$ cat src/rtl/sha256_pkg.sv
// SHA-256 shared types and schedule helper functions.
// Used by the message schedule and the compression round engine.
package sha256_pkg;

   typedef logic [31:0]  word_t;
   typedef logic [511:0] block_t;

   localparam int SHA256_ROUNDS = 64;
   localparam int SHA256_WIN    = 16;
   localparam int SHA256_IDX_W  = 6;

   typedef enum logic {
      S_IDLE,
      S_EXPAND
   } sched_state_e;

   // Small sigma 0: ROTR7 ^ ROTR18 ^ SHR3.
   function automatic word_t sha256_sigma0(input word_t x);
      word_t r7;
      word_t r18;
      r7  = {x[6:0], x[31:7]};
      r18 = {x[17:0], x[31:18]};
      return r7 ^ r18 ^ (x >> 3);
   endfunction

   // Small sigma 1: ROTR17 ^ ROTR19 ^ SHR10.
   function automatic word_t sha256_sigma1(input word_t x);
      word_t r17;
      word_t r19;
      r17 = {x[16:0], x[31:17]};
      r19 = {x[18:0], x[31:19]};
      return r17 ^ r19 ^ (x >> 10);
   endfunction

   // Word i of a block, W0 in the top 32 bits.
   function automatic word_t sha256_block_word(input block_t b,
                                               input int     i);
      return b[511-32*i -: 32];
   endfunction

endpackage

$ cat src/rtl/sha256_block_buffer.sv
// One-entry block register slice (data, ID, last).
// A write and a drain in the same cycle are both taken.
module sha256_block_buffer
   import sha256_pkg::*;
#(
   parameter int ID_W = 6
) (
   input  logic            clk,
   input  logic            nrst,
   input  logic            sync_rst,
   input  logic            wr_valid,
   input  block_t          wr_data,
   input  logic [ID_W-1:0] wr_id,
   input  logic            wr_last,
   output logic            rd_valid,
   input  logic            rd_ready,
   output block_t          rd_data,
   output logic [ID_W-1:0] rd_id,
   output logic            rd_last
);

   logic            full_q;
   block_t          data_q;
   logic [ID_W-1:0] id_q;
   logic            last_q;

   assign rd_valid = full_q;
   assign rd_data  = data_q;
   assign rd_id    = id_q;
   assign rd_last  = last_q;

   // Occupancy: a write refills even while the old entry drains.
   always_ff @(posedge clk or negedge nrst) begin
      if (!nrst) begin
         full_q <= 1'b0;
      end else if (sync_rst) begin
         full_q <= 1'b0;
      end else if (wr_valid) begin
         full_q <= 1'b1;
      end else if (rd_ready && full_q) begin
         full_q <= 1'b0;
      end
   end

   // Payload capture on write.
   always_ff @(posedge clk or negedge nrst) begin
      if (!nrst) begin
         data_q <= '0;
         id_q   <= '0;
         last_q <= 1'b0;
      end else if (sync_rst) begin
         data_q <= '0;
         id_q   <= '0;
         last_q <= 1'b0;
      end else if (wr_valid) begin
         data_q <= wr_data;
         id_q   <= wr_id;
         last_q <= wr_last;
      end
   end

endmodule

$ cat src/rtl/sha256_message_schedule.sv
// SHA-256 message schedule: 16-word sliding window emitting W0..W63.
// SHA256_MSG_SCHED_BUF_EN adds a one-block buffer for back-to-back blocks.
module sha256_message_schedule
   import sha256_pkg::*;
#(
   parameter int ID_W = 6
) (
   input  logic                    clk,
   input  logic                    nrst,
   input  logic                    en,
   input  logic                    sync_rst,
   input  block_t                  data_in,
   input  logic [ID_W-1:0]         data_in_id,
   input  logic                    data_in_last,
   input  logic                    data_in_valid,
   output logic                    data_in_ready,
   output word_t                   data_out,
   output logic [SHA256_IDX_W-1:0] data_out_idx,
   output logic [ID_W-1:0]         data_out_id,
   output logic                    data_out_last,
   output logic                    data_out_valid,
   input  logic                    data_out_ready
);

   localparam logic [SHA256_IDX_W-1:0] T_LAST =
      SHA256_IDX_W'(SHA256_ROUNDS - 1);

   sched_state_e            state_q;
   sched_state_e            state_d;
   word_t                   win_q [SHA256_WIN];
   logic [SHA256_IDX_W-1:0] t_q;
   logic [ID_W-1:0]         id_q;
   logic                    last_q;

   logic                    in_hs;
   logic                    out_hs;
   logic                    end_hs;
   logic                    load;
   block_t                  ld_data;
   logic [ID_W-1:0]         ld_id;
   logic                    ld_last;
   word_t                   w_new;

   assign data_out_valid = en & (state_q == S_EXPAND);
   assign in_hs          = data_in_valid & data_in_ready;
   assign out_hs         = data_out_valid & data_out_ready;
   assign end_hs         = out_hs & (t_q == T_LAST);

   assign data_out      = win_q[0];
   assign data_out_idx  = t_q;
   assign data_out_id   = id_q;
   assign data_out_last = last_q & (t_q == T_LAST);

   assign w_new = sha256_sigma1(win_q[14]) + win_q[9] +
                  sha256_sigma0(win_q[1]) + win_q[0];

`ifdef SHA256_MSG_SCHED_BUF_EN

   logic            buf_full;
   logic            load_slot;
   logic            bypass;
   logic            buf_wr;
   block_t          buf_data;
   logic [ID_W-1:0] buf_id;
   logic            buf_last;

   // A window slot opens in IDLE or on the final word's handshake.
   // With an empty buffer the incoming block goes straight to the
   // window; otherwise it is parked and the parked one is loaded.
   assign data_in_ready = en & ~buf_full;
   assign load_slot     = (en & (state_q == S_IDLE)) | end_hs;
   assign bypass        = load_slot & ~buf_full;
   assign buf_wr        = in_hs & ~bypass;
   assign load          = (load_slot & buf_full) | (bypass & in_hs);
   assign ld_data       = buf_full ? buf_data : data_in;
   assign ld_id         = buf_full ? buf_id   : data_in_id;
   assign ld_last       = buf_full ? buf_last : data_in_last;

   sha256_block_buffer #(
      .ID_W(ID_W)
   ) u_buf (
      .clk     (clk),
      .nrst    (nrst),
      .sync_rst(sync_rst),
      .wr_valid(buf_wr),
      .wr_data (data_in),
      .wr_id   (data_in_id),
      .wr_last (data_in_last),
      .rd_valid(buf_full),
      .rd_ready(load_slot),
      .rd_data (buf_data),
      .rd_id   (buf_id),
      .rd_last (buf_last)
   );

`else

   assign data_in_ready = en & (state_q == S_IDLE);
   assign load          = in_hs;
   assign ld_data       = data_in;
   assign ld_id         = data_in_id;
   assign ld_last       = data_in_last;

`endif

   // State register.
   always_ff @(posedge clk or negedge nrst) begin
      if (!nrst) begin
         state_q <= S_IDLE;
      end else if (sync_rst) begin
         state_q <= S_IDLE;
      end else begin
         state_q <= state_d;
      end
   end

   // Next state: a reload on the final word keeps us in EXPAND.
   always_comb begin
      state_d = state_q;
      unique case (state_q)
         S_IDLE: begin
            if (load) state_d = S_EXPAND;
         end
         S_EXPAND: begin
            if (end_hs && !load) state_d = S_IDLE;
         end
         default: state_d = S_IDLE;
      endcase
   end

   // Window load / shift-and-expand, index and block tags.
   always_ff @(posedge clk or negedge nrst) begin
      if (!nrst) begin
         for (int i = 0; i < SHA256_WIN; i++) win_q[i] <= '0;
         t_q    <= '0;
         id_q   <= '0;
         last_q <= 1'b0;
      end else if (sync_rst) begin
         for (int i = 0; i < SHA256_WIN; i++) win_q[i] <= '0;
         t_q    <= '0;
         id_q   <= '0;
         last_q <= 1'b0;
      end else if (load) begin
         for (int i = 0; i < SHA256_WIN; i++) begin
            win_q[i] <= sha256_block_word(ld_data, i);
         end
         t_q    <= '0;
         id_q   <= ld_id;
         last_q <= ld_last;
      end else if (out_hs && !end_hs) begin
         for (int i = 0; i < SHA256_WIN - 1; i++) win_q[i] <= win_q[i+1];
         win_q[SHA256_WIN-1] <= w_new;
         t_q <= t_q + 1'b1;
      end
   end

endmodule
$ cat config.mk
export PLATFORM = asap7
export DESIGN_NAME = sha256_message_schedule
export DESIGN_NICKNAME = d
export VERILOG_FILES = /design/src/rtl/sha256_pkg.sv /design/src/rtl/sha256_block_buffer.sv /design/src/rtl/sha256_message_schedule.sv
export SDC_FILE = /design/constraint.sdc
export NUM_CORES = 1
export LEC_CHECK = 0
export BUFFER_PORTS_ARGS = -buffer_cell BUFx4_ASAP7_75t_R
export CAP_MARGIN = 20
export CORE_MARGIN = 1.5
export CORE_UTILIZATION = 40
export CORNER = TC
export CTS_CLUSTER_DIAMETER = 40
export DETAILED_ROUTE_END_ITERATION = 6
export PLACE_DENSITY_LB_ADDON = 0.25
export SYNTH_ARGS = -nofsm -noshare
export SYNTH_HDL_FRONTEND = slang
export SYNTH_SLANG_ARGS = --single-unit
$ cat constraint.sdc
# times in ps, capacitances in fF
create_clock -name clk -period 749 [get_ports clk]
set_input_delay 37.45 -clock clk [delete_from_list [all_inputs] [get_ports clk]]
set_output_delay 37.45 -clock clk [all_outputs]
set_load 1 [all_outputs]
==> flow_summary.toml, run 1 <==
[synthesis]
yosysUniqueCellTypes = 37
netlist_area_um2 = 488
postSynthCellCount = 3467
ys_ff_latch = 526
synthFlopType = "DFFASRHQNx1"
yosysWarnings = 1
async_reset_ff_frac = 1.00
ys_seq_area_frac = 0.409
postSynthAreaPerCell_um2 = 0.141

[setup_path]
endpoint_kind = "register"
r2r_slack_ps = 42
r2r_end = "win_q[25]"
crit_fanout = 5
r2r_cells = 20
crit_chain = "XOR2x2 -> XNOR2x2 -> FAx1 -> INVx1 -> FAx1 -> INVx1 -> NAND2x1 -> OR2x2 -> INVx1 -> FAx1 -> INVx1 -> MAJx2 -> OAI21x1 -> AND5x1 -> OA31x2 -> OA21x2 -> OA21x2 -> XNOR2x1 -> AO222x2 -> BUFx2"
critPathMostFrequentCell = "INVx1"
crit_path_start_kind = "register"
cpMaxStageDelayCell = "DFFASRHQNx1"
path_buf_inv = 5
crit_family = "adder cells"
arrival_ps = 798
path_class = "register to register"
max_stage_delay_ps = 82
required_ps = 840
regToRegStartpoint = "win_q[52]"

[clocking]
htreeDepth = 1
cts_buffer_depth = 3
cts_buffers = 31
insertion_delay_ps = 111
cts_setup_buffers = 0
path_clk_slew_ps = 18
cts-root-buf = "BUFx8"
cts_tree = "done"
clkSinkCount = 526
postCtsHoldBufs = 913

[place]
port-buffer-count = 571
post-place-ws_ps = 69.9
dp_hpwl_mm = 12.0
place_congestion = 0.635

[sta]
fmax_mhz = 1410
worst_slack_ps = 41.9
hold_viol = 0
final-setup-viol-count = 0
relSlewSlack = -0.110
tightest_slew_ps = 355
timing.final.crit_period_ps = 707
drv_slew = 42
rsz0062_at_grt = "no"
post-route-period-util = 0.944
fin_setup_tns_ps = 0
finClkSkew_ps = 15.0

[final_layout]
fin_nets = 5850
syn_to_final_growth_pct = 31.8
diodes = 0
layout_commonest_cell = "BUFx2"
final_cell_mix = "BUFx2 (922), BUFx4 (569), DFFASRHQNx1 (526), TIEHIx1 (526), AO21x1 (524)"
drive_above_1_share = 0.366
fill_cells = 6158

[run]
cap_violations = 0

[status]
status = "finished, violations left"
violations = "slew limit"

[detailed_routing]
drc = 0
wl_per_cell_um = 2.92
ant_nets = 0
routed_wirelength_mm = 16.4
detail_route.vias_per_cell = 7.43
drt_iter0_drc = 1106
drtPass1Iterations = 4
num_vias = 41700

[global_route]
grtUsageTotal = 0.131
grt_max_degree = 117
grt_pass1_vias = 37200
overflow = 0
grt_pass1_wl_mm = 23.2

[power_and_ir_drop]
p_sw_mw = 1.35
power_frac_seq = 0.249
power_density_nw_per_um2 = 5100
p_int_mw = 1.93
finalPower_mw = 3.28
combPwrFrac = 0.553
p_sw_frac = 0.412
pwr-share-clk = 0.198
ir_drop_uv = 2950
cellLeakagePower_nw = 473

[floorplanning]
num_rows = 128
dieWidth_um = 37.9
start_util = 0.404
die_y_um = 37.9
num_io_pins = 572
design.core.area_um2 = 1210
die_area_um2 = 1440

[hold_path]
hp-class = "input port to asynchronous set/reset pin"
## cell type report
type / count / area (µm²) / area share
clock buffers: 40 / 11.1 / 0.0172
clock inverters: 17 / 2.00 / 0.00311
inverters: 123 / 5.38 / 0.00837
multi-input cells: 2501 / 259 / 0.404
flip-flops and latches: 526 / 199 / 0.310
well taps: 321 / 9.36 / 0.0146
tie cells: 526 / 23.0 / 0.0358
repair buffers: 1554 / 133 / 0.207
## cell usage after synthesis (19+ instances only)
cell type,count,area (µm²)
INVx1,123,5.38
OAI21x1,491,57.3
BUFx2,295,21.5
XOR2x2,54,8.66
AND3x1,19,1.66
AO21x1,524,45.8
NOR2x1,500,43.7
NAND2x1,34,2.97
MAJx2,28,3.67
OR3x1,492,43.0
BUFx3,20,1.75
AND2x2,50,4.37
FAx1,62,12.7
XNOR2x2,125,20.0
DFFASRHQNx1,526,199
OA21x2,25,2.55
## worst register-to-register path: cells and delay by family (launching register included)
family                     cells  stage delay (ps)
adders and majority gates      4              166
AOI/OAI and AO/OA              5              140
xor gates and xnor gates       3              105
and+or+nand+nor                3              104
buffers and inverters          5               93
DFF                            1               82
## logic make-up after synthesis
group,after synthesis,share of synthesized area
AO/OA/AOI/OAI,1102,0.235
XOR/XNOR,184,0.0607
adder cells (fa/ha/maj),90,0.0335
buffers and inverters,439,0.0590
flip-flops,526,0.409
other,1,0.0000897
AND/OR/NAND/NOR,1125,0.203
## metal layers
layer  global-route usage  wire (µm)
M2                  0.301       5750
M6                      0          0
M7                      0          0
M4                 0.0351       1770
M3                  0.268       7990
M5                 0.0390        842
## stage by stage
step / util / hold WS [ps] / cells / cell area [µm²]
after floorplan: - / 16.3 / 3992 / 510
after global placement: 0.466 / 43.6 / 4629 / 562
after detailed placement: 0.466 / 46.6 / 4629 / 562
after CTS: 0.532 / 0.0187 / 5599 / 642
after global routing: 0.533 / 0.0625 / 5608 / 642
final: 0.533 / 2.79 / 5608 / 642
## power by group through the flow
stage	combinational (mW)	sequential, mW	clock, mW
floorplan	1.41	0.799	0
CTS	1.80	0.816	0.651
global placement	1.70	0.829	0
global route	1.87	0.822	0.675
finish	1.81	0.817	0.648
detailed placement	1.71	0.831	0
## worst max path at each step
stage               depth (start not counted)        end       from
floorplan                                  19  win_q[25]  win_q[52]
global placement                           19  win_q[25]  win_q[52]
detailed placement                         19  win_q[25]  win_q[52]
CTS                                        20  win_q[25]  win_q[52]
global route                               20  win_q[25]  win_q[52]
finish                                     20  win_q[25]  win_q[52]
## registers in the layout (all words and copies together) (netlist names)
| register | cells |
|---|---|
| data_out_idx | 6 |
| win_q | 480 |
| data_out_id | 6 |
| state_q | 1 |
| last_q | 1 |
| data_out | 32 |
(Power assumes the default switching activity.)
==> run 2, diff against run 1 <==
--- a/config.mk
+++ b/config.mk
@@ -7,7 +7,7 @@
 export LEC_CHECK = 0
 export BUFFER_PORTS_ARGS = -buffer_cell BUFx4_ASAP7_75t_R
 export CAP_MARGIN = 20
-export CORE_MARGIN = 1.5
+export CORE_ASPECT_RATIO = 0.8
 export CORE_UTILIZATION = 40
 export CORNER = TC
 export CTS_CLUSTER_DIAMETER = 40
==> constraint.sdc (replaced) <==
# times in ps, capacitances in fF
create_clock -name clk -period 749 [get_ports clk]
set_input_delay 37.45 -clock clk [delete_from_list [all_inputs] [get_ports clk]]
set_output_delay 37.45 -clock clk [all_outputs]
set_load 0.5 [all_outputs]
==> flow_summary.toml, run 2 (synthesis results as in run 1) <==
[final_layout]
largest_register_ffs = 480
drive_above_1_share = 0.363
regMostFlops = "win_q"
finish.utilization = 0.529
fill_cells = 6295
fin_nets = 5824
layout_commonest_cell = "BUFx2"
finalNonFillerCells = 5549
final_area_um2 = 640
diodes = 0
syn_to_final_growth_pct = 31.2
final_cell_mix = "BUFx2 (903), BUFx4 (569), DFFASRHQNx1 (526), TIEHIx1 (526), AO21x1 (524)"

[sta]
finClkSkew_ps = 15.0
fmax_mhz = 1420
hold_slack_ps = 4.84
tightest_slew_ps = 344
worst_slack_ps = 42.7
rsz0062_at_grt = "no"
post-route-period-util = 0.943
relSlewSlack = -0.0757
final-setup-viol-count = 0
drv_slew = 38
fin_setup_tns_ps = 0
timing.final.crit_period_ps = 706
hold_viol = 0

[detailed_routing]
routed_wirelength_mm = 16.0
drc = 0
detail_route.vias_per_cell = 7.52
wl_per_cell_um = 2.89
drtPass1Iterations = 4
drt_iter0_drc = 1130
ant_nets = 0
num_vias = 41700

[floorplanning]
start_util = 0.403
die_area_um2 = 1360
dieWidth_um = 41.0
design.core.area_um2 = 1210
die_y_um = 33.2
num_rows = 115
num_io_pins = 572

[setup_path]
path_class = "register to register"
crit_fanout = 5
arrival_ps = 795
endpoint_kind = "register"
required_ps = 837
crit_path_start_kind = "register"

[clocking]
insertion_delay_ps = 111
cts-root-buf = "BUFx8"
htreeDepth = 1
cts_tree = "done"
clkSinkCount = 526
cts_buffers = 30
cts_buffer_depth = 3
path_clk_slew_ps = 20

[run]
cap_violations = 0

[global_route]
grt_pass1_vias = 37300
grt_max_degree = 154
grtUsageTotal = 0.137
overflow = 0
grt_pass1_wl_mm = 22.8

[place]
place_congestion = 0.618
post-place-ws_ps = 73.4
dp_hpwl_mm = 11.7
port-buffer-count = 571
place_inst = 4590
place_area_um2 = 561

[status]
status = "finished, violations left"
violations = "slew limit"

[power_and_ir_drop]
finalPower_mw = 3.27
cellLeakagePower_nw = 472
ir_drop_uv = 3080
power_density_nw_per_um2 = 5120

[hold_path]
hp-class = "input port to register"
run 2: path summary, 6_finish.rpt:
check                             startpoint        endpoint  slack [ps]  cells after the start
worst min-delay path            data_in[481]     data_out[1]           5                      6
worst max register to register     win_q[52]       win_q[25]          43                     20
max in group asynchronous               nrst      win_q[280]         602                      6
min in group asynchronous               nrst  data_out_id[4]          13                      5
worst min register to register    win_q[319]      win_q[319]          55                      1
worst max-delay path               win_q[52]       win_q[25]          43                     20
run 2: cell type report:
| cell class | count | area, µm² | area share |
|---|---|---|---|
| clock inverters | 14 | 1.44 | 0.00226 |
| inverters | 123 | 5.38 | 0.00841 |
| flip-flops and latches | 526 | 199 | 0.312 |
| repair buffers | 1529 | 132 | 0.206 |
| tie cells | 526 | 23.0 | 0.0360 |
| well taps | 288 | 8.40 | 0.0131 |
| multi-input cells | 2501 | 259 | 0.405 |
| clock buffers | 42 | 11.2 | 0.0175 |
run 2: per-layer routing:
metal  GRT usage  wire length (µm)  share of wire  up-vias
M3         0.281              7940           0.50     3021
M7             0                 0              0        -
M2         0.322              5720           0.36    23500
M1             -                 -              -    14600
M6             0                 0              0        0
M5        0.0361               743          0.046        0
M4        0.0296              1610           0.10      560
run 2: timing repair:
action                                  in CTS  in global routing
hold buffers                               889                 12
endpoints found under the hold margin      671                 12
setup buffers                                0                  0
endpoints found under the setup margin       0                  0
run 2: power breakdown:
| group | leakage (nW) | total, mW | internal (mW) | switching [mW] |
|---|---|---|---|---|
| clock network | 18.8 | 0.640 | 0.322 | 0.318 |
| registers | 80.0 | 0.817 | 0.699 | 0.118 |
| logic | 373 | 1.82 | 0.903 | 0.913 |
run 2: worst max-delay path: stages, from the launching register on:
cell and delay, ps:
DFFASRHQNx1 82, XOR2x2 46, XNOR2x2 37, FAx1 41
INVx1 20, FAx1 64, INVx1 21, NAND2x1 20
OR2x2 30, INVx1 14, FAx1 32, INVx1 17
MAJx2 32, OAI21x1 20, AND5x1 50, OA31x2 38
OA21x2 29, OA21x2 27, XNOR2x1 21, AO222x2 26
BUFx2 18
